===== src/rtl/lcd_pkg.sv =====
// Shared LCD timing defaults, colour constants and RGB helpers.
// Used by the scan driver and the sprite pixel generators.
package lcd_pkg;

    localparam int COORD_W = 12;
    localparam int RGB_W   = 24;

    localparam int H_ACTIVE_DEF    = 800;
    localparam int H_FP_DEF        = 40;
    localparam int H_SYNC_DEF      = 128;
    localparam int H_BP_DEF        = 88;
    localparam int V_ACTIVE_DEF    = 480;
    localparam int V_FP_DEF        = 1;
    localparam int V_SYNC_DEF      = 3;
    localparam int V_BP_DEF        = 21;
    localparam int PIX_LATENCY_DEF = 3;

    localparam logic [RGB_W-1:0] BG_COLOR_DEF = 24'h000000;
    localparam logic [RGB_W-1:0] BORDER_COLOR = 24'hFFFFFF;

    // Replicate the MSBs into the low bits so full-scale 565 maps to 0xFF.
    function automatic logic [RGB_W-1:0] rgb565_to_888(input logic [15:0] c);
        return {c[15:11], c[15:13], c[10:5], c[10:9], c[4:0], c[4:2]};
    endfunction

endpackage


===== src/rtl/sig_delay.sv =====
// Fixed-depth shift register whose stages reset to a given value.
// Keeps panel controls aligned with the sprite pipeline latency.
module sig_delay
    import lcd_pkg::*;
#(
    parameter int               WIDTH     = 1,
    parameter int               DEPTH     = 1,
    parameter logic [WIDTH-1:0] RESET_VAL = '0
) (
    input  logic             clk,
    input  logic             rst_n,
    input  logic [WIDTH-1:0] din,
    output logic [WIDTH-1:0] dout
);

    if (DEPTH < 1) begin : g_bad_depth
        $error("sig_delay: DEPTH must be at least 1");
    end

    logic [WIDTH-1:0] sr [DEPTH];

    always_ff @(posedge clk or negedge rst_n) begin
        if (!rst_n) begin
            for (int i = 0; i < DEPTH; i++) begin
                sr[i] <= RESET_VAL;
            end
        end else begin
            sr[0] <= din;
            for (int i = 1; i < DEPTH; i++) begin
                sr[i] <= sr[i-1];
            end
        end
    end

    assign dout = sr[DEPTH-1];

endmodule


===== src/rtl/lcd_scan_driver.sv =====
// Raster counter and panel pin driver; aligns sprite responses with
// DE/HSYNC/VSYNC and substitutes the background colour.
module lcd_scan_driver
    import lcd_pkg::*;
#(
    parameter int               H_ACTIVE    = H_ACTIVE_DEF,
    parameter int               H_FP        = H_FP_DEF,
    parameter int               H_SYNC      = H_SYNC_DEF,
    parameter int               H_BP        = H_BP_DEF,
    parameter int               V_ACTIVE    = V_ACTIVE_DEF,
    parameter int               V_FP        = V_FP_DEF,
    parameter int               V_SYNC      = V_SYNC_DEF,
    parameter int               V_BP        = V_BP_DEF,
    parameter int               PIX_LATENCY = PIX_LATENCY_DEF,
    parameter logic [RGB_W-1:0] BG_COLOR    = BG_COLOR_DEF
) (
    input  logic               clk,
    input  logic               rst_n,
    input  logic               scan_en,
    output logic [COORD_W-1:0] lcd_xpos,
    output logic [COORD_W-1:0] lcd_ypos,
    input  logic [RGB_W-1:0]   sprite_pixel,
    input  logic               sprite_valid,
    output logic               lcd_de,
    output logic               lcd_hsync,
    output logic               lcd_vsync,
    output logic [RGB_W-1:0]   lcd_data,
    output logic               frame_start
);

    localparam int H_TOTAL = H_ACTIVE + H_FP + H_SYNC + H_BP;
    localparam int V_TOTAL = V_ACTIVE + V_FP + V_SYNC + V_BP;

    if (H_TOTAL > 4096 || V_TOTAL > 4096) begin : g_bad_timing
        $error("lcd_scan_driver: H_TOTAL and V_TOTAL must be <= 4096");
    end
    if (PIX_LATENCY < 1) begin : g_bad_latency
        $error("lcd_scan_driver: PIX_LATENCY must be at least 1");
    end

    // One extra bit so a sync end equal to 4096 still compares correctly.
    localparam logic [12:0] H_ACT = 13'(H_ACTIVE);
    localparam logic [12:0] HS_LO = 13'(H_ACTIVE + H_FP);
    localparam logic [12:0] HS_HI = 13'(H_ACTIVE + H_FP + H_SYNC);
    localparam logic [12:0] V_ACT = 13'(V_ACTIVE);
    localparam logic [12:0] VS_LO = 13'(V_ACTIVE + V_FP);
    localparam logic [12:0] VS_HI = 13'(V_ACTIVE + V_FP + V_SYNC);

    localparam logic [COORD_W-1:0] X_LAST = COORD_W'(H_TOTAL - 1);
    localparam logic [COORD_W-1:0] Y_LAST = COORD_W'(V_TOTAL - 1);

    logic [12:0] x_ext;
    logic [12:0] y_ext;
    logic        de_raw;
    logic        hs_raw;
    logic        vs_raw;
    logic [2:0]  ctl_d;
    logic        de_d;
    logic        hs_d;
    logic        vs_d;

    always_ff @(posedge clk or negedge rst_n) begin
        if (!rst_n) begin
            lcd_xpos <= '0;
            lcd_ypos <= '0;
        end else if (!scan_en) begin
            lcd_xpos <= '0;
            lcd_ypos <= '0;
        end else if (lcd_xpos == X_LAST) begin
            lcd_xpos <= '0;
            lcd_ypos <= (lcd_ypos == Y_LAST) ? '0 : lcd_ypos + 1'b1;
        end else begin
            lcd_xpos <= lcd_xpos + 1'b1;
        end
    end

    assign x_ext = {1'b0, lcd_xpos};
    assign y_ext = {1'b0, lcd_ypos};

    always_comb begin
        de_raw = 1'b0;
        hs_raw = 1'b1;
        vs_raw = 1'b1;
        if (scan_en) begin
            de_raw = (x_ext < H_ACT) && (y_ext < V_ACT);
            hs_raw = !((x_ext >= HS_LO) && (x_ext < HS_HI));
            vs_raw = !((y_ext >= VS_LO) && (y_ext < VS_HI));
        end
    end

    sig_delay #(
        .WIDTH     (3),
        .DEPTH     (PIX_LATENCY),
        .RESET_VAL (3'b011)
    ) u_ctl_dly (
        .clk   (clk),
        .rst_n (rst_n),
        .din   ({de_raw, hs_raw, vs_raw}),
        .dout  (ctl_d)
    );

    assign de_d = ctl_d[2];
    assign hs_d = ctl_d[1];
    assign vs_d = ctl_d[0];

    always_ff @(posedge clk or negedge rst_n) begin
        if (!rst_n) begin
            lcd_de      <= 1'b0;
            lcd_hsync   <= 1'b1;
            lcd_vsync   <= 1'b1;
            lcd_data    <= '0;
            frame_start <= 1'b0;
        end else begin
            lcd_de      <= de_d;
            lcd_hsync   <= hs_d;
            lcd_vsync   <= vs_d;
            if (!de_d) begin
                lcd_data <= '0;
            end else if (sprite_valid) begin
                lcd_data <= sprite_pixel;
            end else begin
                lcd_data <= BG_COLOR;
            end
            frame_start <= scan_en && (lcd_xpos == '0) && (lcd_ypos == '0);
        end
    end

endmodule


===== config.mk =====
export PLATFORM = asap7
export DESIGN_NAME = lcd_scan_driver
export DESIGN_NICKNAME = d
export VERILOG_FILES = /design/src/rtl/lcd_pkg.sv /design/src/rtl/sig_delay.sv /design/src/rtl/lcd_scan_driver.sv
export SDC_FILE = /design/constraint.sdc
export NUM_CORES = 1
export LEC_CHECK = 0
export BUFFER_PORTS_ARGS = -buffer_cell BUFx2_ASAP7_75t_R
export CORE_ASPECT_RATIO = 1.25
export CORE_MARGIN = 1.2
export CORE_UTILIZATION = 54
export CORNER = BC
export DETAILED_ROUTE_END_ITERATION = 6
export PLACE_DENSITY = 0.81
export SYNTH_ARGS = -nofsm -noshare
export SYNTH_HDL_FRONTEND = slang
export SYNTH_SLANG_ARGS = --single-unit

===== constraint.sdc =====
# times in ps, capacitances in fF
create_clock -name clk -period 294 [get_ports clk]
set_input_delay 44.1 -clock clk [delete_from_list [all_inputs] [get_ports clk]]
set_output_delay 44.1 -clock clk [all_outputs]
set_load 2 [all_outputs]

==> results of run 1 <==
## final timing paths
check	startpoint	end	slack (ps)	cells after the start
hold reg to reg	u_ctl_dly.sr[6]	u_ctl_dly.sr[3]	29	1
setup / recovery	lcd_xpos[6]	lcd_ypos[8]	70	5
hold / removal	sprite_pixel[19]	lcd_data[19]	4	2
min in group asynchronous	rst_n	lcd_xpos[9]	14	1
setup reg to reg	lcd_xpos[6]	lcd_ypos[8]	70	5
max in group asynchronous	rst_n	frame_start	197	2
## worst register-to-register path, delay by kind of cell (launching register included)
family	cells	stage delay [ps]
AOI/OAI and AO/OA	1	53
buffers and inverters	1	30
DFF	1	66
and+or+nand+nor	3	62
## cell usage in the layout (no fill, tap or decap), types with 6 or more instances in the layout
cell type	synthesis	routed
NOR3x1	6	6
OA21x2	12	12
BUFx2	13	89
AND4x1	7	7
OR4x1	6	6
TIEHIx1	1	61
DFFASRHQNx1	61	61
OAI21x1	7	7
INVx1	64	64
NAND2x1	8	8
OR3x1	7	7
AND3x1	36	36
## power groups by stage
stage	Clock (W)	Sequential [W]	Combinational, W
finish	0.000221	0.000211	0.0000541
global route	0.000232	0.000212	0.0000576
CTS	0.000223	0.000211	0.0000543
detailed placement	0	0.000218	0.0000541
global placement	0	0.000218	0.0000537
floorplan	0	0.000217	0.0000304
## sequential cells by signal (all words and copies together) (netlist names)
| signal | flops |
|---|---|
| lcd_data | 24 |
| frame_start | 1 |
| u_ctl_dly.dout | 3 |
| lcd_hsync | 1 |
| lcd_vsync | 1 |
| lcd_de | 1 |
| u_ctl_dly.sr | 6 |
| lcd_ypos | 12 |
| lcd_xpos | 12 |
## Yosys cell counts (all sizes together)
| cell type | number |
|---|---|
| INV | 64 |
| OR5 | 5 |
| OR3 | 11 |
| AND5 | 1 |
| NAND3 | 1 |
| AO21 | 1 |
| OAI21 | 7 |
| NOR2 | 1 |
| OA21 | 12 |
| TIEHI | 1 |
| OR4 | 6 |
| BUF | 18 |
| NAND2 | 8 |
| AND4 | 7 |
| OR2 | 5 |
| XOR2 | 1 |
| OA31 | 1 |
| OA211 | 2 |
| NOR3 | 6 |
| XNOR2 | 4 |
| DFFASRHQN | 61 |
| AND2 | 4 |
| AND3 | 40 |
## cell type report
cell class | count | area, um^2
well taps | 70 | 2.04
repair buffers | 82 | 6.02
clock buffers | 12 | 1.20
multi-input cells | 123 | 12.7
fillers | 393 | 21.5
clock inverters | 4 | 0.350
flip-flops and latches | 61 | 23.1
inverters | 64 | 2.80
tie cells | 61 | 2.67
## cells by family after synthesis
| kind of cell | Yosys count | synth area share |
|---|---|---|
| AO/OA/AOI/OAI | 23 | 0.0637 |
| buffers and inverters | 82 | 0.115 |
| XOR/XNOR | 5 | 0.0198 |
| AND/OR/NAND/NOR | 95 | 0.230 |
| flip-flops | 61 | 0.571 |
| other | 1 | 0.00108 |
## metrics by stage
step | total power [W] | setup WS [ps] | area [um^2]
3_3_place_gp | 0.000271 | 78.7 | 49.4
6_report | 0.000486 | 70.1 | 50.9
5_1_grt | 0.000501 | 64.6 | 50.9
2_1_floorplan | 0.000248 | 78.2 | 43.2
4_1_cts | 0.000488 | 71.8 | 50.9
3_5_place_dp | 0.000272 | 75.9 | 49.4
## metal layers
layer	global-route usage	vias to the layer above	routed length [um]
M7	0	-	0
M4	0.0371	45	105
M1	-	1058	-
M6	0	0	0
M3	0.149	197	354
M5	0.0348	0	41
M2	0.147	1497	227
==> results.md, run 1 <==
- Final setup violation count: 0
- Core area: approximately 72 um^2
- Final Cycle Share: 0.762
- CP delay by family, top: flip-flops
- CTS Hold Buffers Added: 0
- DR vias: about 2800
- CTS resizes: 0
- Antenna Cells: 0
- Yosys warnings: 1
- Placer congestion estimate: between 0.5 and 0.6
- CP Capture Type: flip-flop
- TritonCTS Buffers: 9
- CTS tree: built
- Mean Syn Cell Area: around 0.15 um^2
- Pre-antenna DRT Iters: 4
- Static leakage: approximately 23 nW
- Largest area contributor in the netlist: DFFASRHQNx1
- Synth top area share: 0.571
- Nets@finish: between 400 and 500
- Initial Utilization: 0.559
- Grt ovf: 0
- Unrepaired setup endpoints after global routing: no
- Fraction of layout cells with a size suffix above 1: 0.332
- CP Max Fanout: 26
- Largest net degree at the start of global routing: 41
- Combinational share of power: 0.111
- Non-Filler Instances: between 400 and 500
- Crit path buffers/inverters: 1
- Vias in the first global route: about 2700
- Die height: ~12 um
- Setup TNS: 0 ps
- Fin. max-slew vios: 0
- CTS Buffer Depth: 2
- Worst EP required: 326 ps
- Post-Place Cells: roughly 460
- Worst clock skew: approximately 4.7 ps
- FP Rows: 35
- Cell-internal power: roughly 0.00033 W
- Flop pwr share: 0.435
- Pwr dens: ~9500 nW/um^2
- Kind of critical path: flip-flop to flip-flop
- Post-layout min period: around 220 ps
- Synthesized instance count: ~270
- Die W: 10.1 um
- Startpoint types: flip-flop
- Clk pin slew, worst setup/hold paths: about 26 ps
- Area Growth Syn to Fin: 25.6%
- Worst hold slack: around 4.4 ps
- Antenna Nets Post-Route: 0
- FF+latch count, synth: 61
- Clock latency on the worst-skew pair: 46 ps
- Setup Fix Bufs, Post-CTS: 0
- Root Buffer: BUFx2
- Slowest cell on the critical path: DFFASRHQNx1
- DRC Markers: 0
- Hold Violations, Final: 0
- Gr usage total: 0.0743
- Util after Layout: 0.703
- Max-cap check violation count: 0
- Switch share: 0.324
- Achievable frequency: roughly 4500 MHz
- DR WL/cell: between 1.5 and 2 um
- Crit path arrival time: roughly 260 ps
- Vias per cell: 5.86
- Clock power frac: 0.454
- Count of different cell masters after synthesis: 29
- CTS sink count: just over 60
- DIE AREA: roughly 120 um^2
- Wirelength, routed: 728 um
- Sequential share of the synthesized area: 0.571
- First-pass GRT wire length: 1.17 mm
- Worst Tran Pin Value: roughly 160 ps
- Slew headroom: 0.513
- Iteration-0 DRC Markers: 70
- CP peak stage delay: about 66 ps
- CP Cell Sequence: NAND3x1 -> OR5x1 -> BUFx3 -> OA31x2 -> AND3x2
- Dpl hpwl: 544 um
- Net Switching: approximately 0.00016 W
- Outcome: finished clean
- H-Tree Depth: 3
- Post-Syn Area: 40.5 um^2
- Peak supply drop: 2.56 mV
- Worst Hold Class: input pin to flip-flop
- Top post-synthesis cells by area: DFFASRHQNx1 57%, AND3x1 7.8%, INVx1 6.9%
- Port bufs: between 70 and 80
- # IOs: 80
Power figures use the tool's default switching activity.
==> run 2: changes to the inputs <==
--- a/config.mk
+++ b/config.mk
@@ -8,10 +8,10 @@
 export BUFFER_PORTS_ARGS = -buffer_cell BUFx2_ASAP7_75t_R
 export CORE_ASPECT_RATIO = 1.25
 export CORE_MARGIN = 1.2
-export CORE_UTILIZATION = 54
+export CORE_UTILIZATION = 49
 export CORNER = BC
 export DETAILED_ROUTE_END_ITERATION = 6
-export PLACE_DENSITY = 0.81
+export PLACE_DENSITY = 0.78
 export SYNTH_ARGS = -nofsm -noshare
 export SYNTH_HDL_FRONTEND = slang
 export SYNTH_SLANG_ARGS = --single-unit
==> constraint.sdc (replaced) <==
# times in ps, capacitances in fF
create_clock -name clk -period 200 [get_ports clk]
set_input_delay 30 -clock clk [delete_from_list [all_inputs] [get_ports clk]]
set_output_delay 30 -clock clk [all_outputs]
set_load 2 [all_outputs]
==> run 2 against run 1 <==
Compared with the run above: the flow now finishes with violations (setup timing); wire length up 14%; first-iteration DRC count shrank 33%; clock skew is 1.1 ps lower; critical endpoint is now lcd_ypos[0]; largest power group unchanged.
==> results.md, run 2 (synthesis gave the netlist of run 1 again) <==
- Outcome: complete, but fails checks (was finished clean)
- Failing checks: setup timing
- Max FFs per register: 24 (unchanged)
- CP delay by family, top: simple AND/OR/NAND/NOR gates (was flip-flops)
- Kind of critical path: flip-flop to flip-flop (unchanged)
- CP Capture Type: flip-flop (unchanged)
- Clk pin slew, worst setup/hold paths: 23 ps (was 26 ps)
- Top flop regs: lcd_data x24, lcd_xpos x12, lcd_ypos x12 (unchanged)
- Antenna Cells: 0 (unchanged)
- Final setup violation count: 1 (was 0)
- Vias per cell: 5.70 (was 5.86)
- Startpoint types: flip-flop (unchanged)
- Post-layout min period: 200 ps (was 224 ps)
- H-Tree Depth: 3 (unchanged)
- DR WL/cell: 1.57 um (was 1.53 um)
- Worst clock skew: 3.58 ps (was 4.67 ps)
- Unrepaired setup endpoints after global routing: yes (was no)
- Worst Hold Class: input pin to flip-flop (unchanged)
- Achievable frequency: 4990 MHz (was 4470 MHz)
- DR vias: 3012 (was 2797)
- CTS tree: built (unchanged)
- CTS resizes: 0 (unchanged)
- Largest Register: lcd_data (unchanged)
- Die height: 12.6 um (was 12.1 um)
- Final Cycle Share: 1.00 (was 0.762)
- Gr usage total: 0.0790 (was 0.0743)
- Crit path buffers/inverters: 1 (unchanged)
- Static leakage: 27.4 nW (was 22.9 nW)
- TritonCTS Buffers: 9 (unchanged)
- Crit path arrival time: 234 ps (was 256 ps)
- CTS sink count: 61 (unchanged)
- CP Cell Sequence: OR5x1 -> OR5x1 -> BUFx6f -> XNOR2x2 -> AND2x2 (was NAND3x1 -> OR5x1 -> BUFx3 -> OA31x2 -> AND3x2)
- Fraction of layout cells with a size suffix above 1: 0.401 (was 0.332)
- Final Worst Setup Slack: -0.300 ps (was 70.1 ps)
- Port bufs: 79 (unchanged)
- Max-cap check violation count: 0 (unchanged)
- Setup Slack @ Placement: 3.81 ps (was 75.9 ps)
- Worst Tran Pin Value: 88.9 ps (was 156 ps)
- CTS Buffer Depth: 2 (unchanged)
- Pwr dens: 13700 nW/um^2 (was 9550 nW/um^2)
- Largest net degree at the start of global routing: 27 (was 41)
- Iteration-0 DRC Markers: 47 (was 70)
- CP peak stage delay: 45 ps (was 66 ps)
- Slew headroom: 0.722 (was 0.513)
- DIE AREA: 132 um^2 (was 123 um^2)
- Hold Violations, Final: 0 (unchanged)
- Pre-antenna DRT Iters: 3 (was 4)
- Commonest non-fill, non-tap cells in the layout: 115 x BUFx2, 64 x INVx1, 61 x DFFASRHQNx1, 61 x TIEHIx1, 36 x AND3x1 (was 89 x BUFx2, 64 x INVx1, 61 x DFFASRHQNx1, 61 x TIEHIx1, 36 x AND3x1)
- Util after Layout: 0.685 (was 0.703)
- Slowest cell on the critical path: DFFASRHQNx1 (unchanged)
- First-pass GRT wire length: 1.34 mm (was 1.17 mm)
- FP Rows: 37 (was 35)
- Area Growth Syn to Fin: 35.8% (was 25.6%)
- Dpl hpwl: 605 um (was 544 um)
- Setup Fix Bufs, Post-CTS: 0 (unchanged)
- Vias in the first global route: 2930 (was 2687)
- Nets@finish: 477 (was 430)
- Placer congestion estimate: 0.513 (was 0.519)
- # fillers: 425 (was 393)
- Antenna Nets Post-Route: 0 (unchanged)
- Peak supply drop: 3.55 mV (was 2.56 mV)
- Most common cell after layout, fill and taps aside: BUFx2 (unchanged)
- CP Max Fanout: 26 (unchanged)
- Clock latency on the worst-skew pair: 45 ps (was 46 ps)
- # IOs: 80 (unchanged)
- Root Buffer: BUFx2 (unchanged)
- Most used cell, CP: OR5x1
- DRC Markers: 0 (unchanged)
- Worst EP required: 233 ps (was 326 ps)
- Grt ovf: 0 (unchanged)
- Initial Utilization: 0.504 (was 0.559)
- Fin. max-slew vios: 0 (unchanged)
- Wirelength, routed: 830 um (was 728 um)
- Core area: 80.4 um^2 (was 72.5 um^2)
- Die W: 10.5 um (was 10.1 um)
[run 2: changes by cell type in the layout (fill, tap and decap cells not counted)]
cell,delta
INVx4,-2
INVx3,+1
BUFx3,+19
INVx5,-1
BUFx2,+26
BUFx6f,+2
BUFx8,+2
[run 2: per-layer routing]
metal  vias up  global-route usage  routed length, um
M2        1637               0.160                275
M5           0              0.0291                 30
M7           -                   0                  0
M4          39              0.0332                 88
M3         184               0.164                436
M1        1152                   -                  -
M6           0                   0                  0
[run 2: cell type report]
type,count,area [um^2],area share
Clock buffer,14,1.55,0.0281
Clock inverter,2,0.146,0.00265
Inverter,64,2.80,0.0509
Multi-Input combinational cell,123,12.7,0.231
Sequential cell,61,23.1,0.420
Tap cell,74,2.16,0.0392
Tie cell,61,2.67,0.0485
Timing Repair Buffer,129,9.87,0.179
[run 2: path summary, 6_finish.rpt]
| kind | depth (start not counted) | slack (ps) | startpoint | to |
|---|---|---|---|---|
| max | 5 | -0.3 | lcd_xpos[4] | lcd_ypos[0] |
| min | 3 | 4 | sprite_pixel[4] | lcd_data[4] |
| max reg2reg | 5 | -0.3 | lcd_xpos[4] | lcd_ypos[0] |
| min reg2reg | 1 | 30 | u_ctl_dly.sr[5] | u_ctl_dly.dout[2] |
| max in group asynchronous | 3 | 130 | rst_n | lcd_data[11] |
| min in group asynchronous | 2 | 4 | rst_n | lcd_xpos[2] |
[run 2: stage by stage]
stage	TNS (ps)	hold WS (ps)	total power, W	cells	cell area (um^2)
after global routing	-5.86	0.0428	0.000780	528	55.0
after detailed placement	0	31.2	0.000405	486	51.4
final	-0.300	3.77	0.000755	528	55.0
after CTS	0	2.34	0.000755	527	55.0
after global placement	0	31.1	0.000403	486	51.4
after floorplan	-117	4.21	0.000364	327	43.2
[run 2: repair_timing]
action	in CTS	in global routing
hold endpoints to repair	38	1
setup endpoints to repair	0	4
hold buffers	25	1
[run 2: report_power, final]
part / switching, W / internal (W) / total [W]
Combinational: 0.0000541 / 0.0000438 / 0.0000979
Sequential: 0.00000378 / 0.000305 / 0.000309
Clock: 0.000166 / 0.000183 / 0.000348
[run 2: worst register-to-register path: cells and delay by family (launching register included)]
kind,cells,stage delay [ps]
buf+inv,1,21
flops,1,45
simple gates,3,89
xor+xnor,1,35
==> run 3: changes to the inputs <==
--- a/config.mk
+++ b/config.mk
@@ -14,4 +14,6 @@
 export PLACE_DENSITY = 0.78
 export SYNTH_ARGS = -nofsm -noshare
 export SYNTH_HDL_FRONTEND = slang
+export SYNTH_HIERARCHICAL = 1
+export SYNTH_MINIMUM_KEEP_SIZE = 0
 export SYNTH_SLANG_ARGS = --single-unit
==> run 3 against run 2 <==
Compared with the run above: the flow now finishes without violations; clock power grew 12%; via count grew 0.70%; clock-buffer cell count rose by 1; global-route usage rose by 0.095 points; synthesized cell count grew 3.4%; wire length rose by 1.9%; combinational power hardly changed; sequential cell count did not move; clock skew grew 0.23 ps; non-clock buffer count up 1.
==> results.md, run 3 <==
- Port bufs: 79 (unchanged)
- Count of different cell masters after synthesis: 31 (was 29)
- CP delay by family, top: simple AND/OR/NAND/NOR gates (unchanged)
- Worst EP required: 241 ps (was 233 ps)
- Hold path depth: 3 (unchanged)
- Largest Register: lcd_data (unchanged)
- Top flop regs: lcd_data x24, lcd_xpos x12, lcd_ypos x12 (unchanged)
- Yosys warnings: 33 (was 1)
- Static leakage: 29.1 nW (was 27.4 nW)
- Switch share: 0.281 (was 0.296)
- CP peak stage delay: 45 ps (about the same)
- Max FFs per register: 24 (unchanged)
- Fin. max-slew vios: 0 (unchanged)
- Combinational share of power: 0.123 (was 0.130)
- Setup TNS: 0 ps (was -0.300 ps)
- Sequential share of the synthesized area: 0.562 (was 0.571)
- Synthesized instance count: 276 (was 267)
- Commonest non-fill, non-tap cells in the layout: 114 x BUFx2, 61 x DFFASRHQNx1, 61 x TIEHIx1 (was 115 x BUFx2, 64 x INVx1, 61 x DFFASRHQNx1, 61 x TIEHIx1, 36 x AND3x1)
- H-Tree Depth: 3 (unchanged)
- Most common cell after layout, fill and taps aside: BUFx2 (unchanged)
- M4 routed WL: 92 um (was 88 um)
- Clk pin slew, worst setup/hold paths: 23 ps (about the same)
- Grt ovf: 0 (unchanged)
- TritonCTS Buffers: 9 (unchanged)
- Gr usage total: 0.0799 (was 0.0790)
- CP Capture Type: flip-flop (unchanged)
- Hold Violations, Final: 0 (unchanged)
- Die W: 10.6 um (was 10.5 um)
- CTS sink count: 61 (unchanged)
- Dpl hpwl: 623 um (was 605 um)
- Startpoint types: flip-flop (unchanged)
- Nets@finish: 483 (was 477)
- Largest net degree at the start of global routing: 26 (was 27)
- Crit path arrival time: 237 ps (was 234 ps)
- Main synth FF type: DFFASRHQNx1 (unchanged)
- Slew headroom: 0.747 (was 0.722)
- CP Max Fanout: 10 (was 26)
- Worst clock skew: 3.80 ps (was 3.58 ps)
- Max-cap check violation count: 0 (unchanged)
- Mean Syn Cell Area: 0.149 um^2 (was 0.152 um^2)
- Worst Hold Endpoint: lcd_data[2] (was lcd_data[4])
- FF+latch count, synth: 61 (unchanged)
- Final setup violation count: 0 (was 1)
- FP Rows: 37 (unchanged)
- Antenna Cells: 0 (unchanged)
- Antenna Nets Post-Route: 0 (unchanged)
- Largest area contributor in the netlist: DFFASRHQNx1 (unchanged)
- Pwr dens: 14200 nW/um^2 (was 13700 nW/um^2)
- Final Cycle Share: 0.981 (was 1.00)
- Pre-antenna DRT Iters: 3 (unchanged)
- List of most frequent post-synthesis cells: 61 x DFFASRHQNx1, 57 x INVx1, 40 x AND3x1 (was 64 x INVx1, 61 x DFFASRHQNx1, 36 x AND3x1)
- Synth top area share: 0.562 (was 0.571)
- Wirelength, routed: 846 um (was 830 um)
- Unrepaired setup endpoints after global routing: no (was yes)
- Asr flop ratio synth: 1.00 (unchanged)
- Setup Slack @ Placement: 6.65 ps (was 3.81 ps)
- Root Buffer: BUFx2 (unchanged)
- DR WL/cell: 1.58 um (was 1.57 um)
- Initial Utilization: 0.505 (was 0.504)
- Hold Crit Start: sprite_pixel[2] (was sprite_pixel[4])
- Post-Syn Area: 41.2 um^2 (was 40.5 um^2)
- First-pass GRT wire length: 1.37 mm (was 1.34 mm)
- # fillers: 433 (was 425)
- Cell-internal power: 0.000573 W (was 0.000532 W)
- Post-layout min period: 196 ps (was 200 ps)
- Vias per cell: 5.68 (was 5.70)
- Worst Hold Class: input pin to flip-flop (unchanged)
- Worst hold slack: 4.14 ps (was 3.77 ps)
- Die height: 12.6 um (about the same)
- Worst reg-to-reg path cell count: 5 (unchanged)
- Worst R2R Start: lcd_xpos[4] (unchanged)
- Outcome: finished clean (was complete, but fails checks)
- DRC Markers: 0 (unchanged)
- Achievable frequency: 5100 MHz (was 4990 MHz)
- Fraction of layout cells with a size suffix above 1: 0.400 (was 0.401)
- Net Switching: 0.000224 W (about the same)
- Kind of critical path: flip-flop to flip-flop (unchanged)
- Crit path buffers/inverters: 1 (unchanged)
- Core area: 81.5 um^2 (was 80.4 um^2)
- DR vias: 3033 (was 3012)
- Final Worst Setup Slack: 3.75 ps (was -0.300 ps)
- # IOs: 80 (unchanged)
- Slowest cell on the critical path: DFFASRHQNx1 (unchanged)
- Iteration-0 DRC Markers: 84 (was 47)
- Reg-to-reg setup timing slack: 4 ps (was -0.3 ps)
- Top post-synthesis cells by area: DFFASRHQNx1 56%, AND3x1 8.5%, INVx1 6.1% (was DFFASRHQNx1 57%, AND3x1 7.8%, INVx1 6.9%)
- WL M2: 292 um (was 275 um)
- Placer congestion estimate: 0.521 (was 0.513)
- M3 routed WL: 422 um (was 436 um)
- Count leader, synth: DFFASRHQNx1 (was INVx1)
- Clock power frac: 0.489 (was 0.461)
- Clock latency on the worst-skew pair: 45 ps (about the same)
- Worst path depth: 5 (unchanged)
- Vias in the first global route: 2955 (was 2930)
- Most used cell, CP: OR5x1 (unchanged)
- DIE AREA: 134 um^2 (was 132 um^2)
- Crit Reg-Reg Endpoint: lcd_ypos[6] (was lcd_ypos[0])
- CTS Buffer Depth: 2 (unchanged)
- Flop pwr share: 0.388 (was 0.409)
- CTS tree: built (unchanged)
- CP Cell Sequence: OR5x1 -> OR5x1 -> BUFx6f -> AO21x1 -> OA211x2 (was OR5x1 -> OR5x1 -> BUFx6f -> XNOR2x2 -> AND2x2)
- Peak supply drop: 3.70 mV (was 3.55 mV)
- Area Growth Syn to Fin: 36.4% (was 35.8%)
- Worst Tran Pin Value: 80.8 ps (was 88.9 ps)
run 3: cell count changes after synthesis, sizes merged, moves of 2 or more:
cell	change
OA21	-11
AO21	+4
NOR3	-4
OA211	+4
BUF	+3
AND5	+2
AO31	+2
INV	+2
NAND3	+2
NOR2	+2
OAI21	-2
run 3: cells by family after synthesis:
family / Yosys count / share of synthesized area
flops: 61 / 0.562
simple gates: 99 / 0.231
buf+inv: 87 / 0.119
other cells: 2 / 0.00212
compound gates: 21 / 0.0627
xor+xnor: 6 / 0.0234
run 3: metrics by stage:
| stage | instance area, um^2 | utilization | total power [W] | std cells |
|---|---|---|---|---|
| after detailed placement | 52.3 | 0.642 | 0.000405 | 492 |
| after CTS | 56.0 | 0.687 | 0.000799 | 533 |
| final | 56.1 | 0.689 | 0.000797 | 534 |
| after global placement | 52.3 | 0.642 | 0.000404 | 492 |
| after floorplan | 43.8 | - | 0.000367 | 335 |
| after global routing | 56.1 | 0.689 | 0.000822 | 534 |
run 3: final cells by class:
type	count	area, um^2	area share
clock buffer	15	1.84	0.0327
clock inverter	1	0.0729	0.00130
inverter	66	3.15	0.0561
multi-input combinational	126	13.0	0.232
sequential	61	23.1	0.412
tap	74	2.16	0.0384
tie	61	2.67	0.0475
timing repair buffer	130	10.1	0.180
run 3: worst max path at each step:
stage          slack, ps         from          end
6_report               4  lcd_xpos[4]  lcd_ypos[6]
5_1_grt              0.3  lcd_xpos[4]  lcd_ypos[4]
4_1_cts                1  lcd_xpos[3]  lcd_ypos[6]
3_5_place_dp           7  lcd_xpos[3]  lcd_ypos[6]
3_3_place_gp          10  lcd_xpos[3]  lcd_ypos[6]
2_1_floorplan        -14  lcd_xpos[3]  lcd_ypos[4]
run 3: worst reg2reg max path: stages, from the launching register on:
cell and delay (ps):
DFFASRHQNx1 45, OR5x1 40, OR5x1 44, BUFx6f 20, AO21x1 18, OA211x2 25
run 3: what timing repair did:
| item | in CTS | in global routing |
|---|---|---|
| hold buffers | 25 | 0 |
| setup buffers | 0 | 1 |
| gates resized for setup | 0 | 1 |
| hold endpoints to repair | 36 | 0 |
| setup endpoints to repair | 0 | 4 |
run 3: routing by layer:
layer / vias to the layer above / global-route usage / share of wire
M4: 41 / 0.0284 / 0.11
M3: 187 / 0.160 / 0.50
M1: 1177 / - / -
M6: 0 / 0 / 0
M5: 0 / 0.0366 / 0.045
M7: - / 0 / 0
M2: 1628 / 0.169 / 0.35
run 3: power groups by stage:
stage	Combinational [W]	Clock (W)	Sequential, W
floorplan	0.0000472	0	0.000320
global placement	0.0000855	0	0.000319
detailed placement	0.0000863	0	0.000319
CTS	0.0000975	0.000392	0.000310
global route	0.000103	0.000408	0.000310
finish	0.0000977	0.000390	0.000309
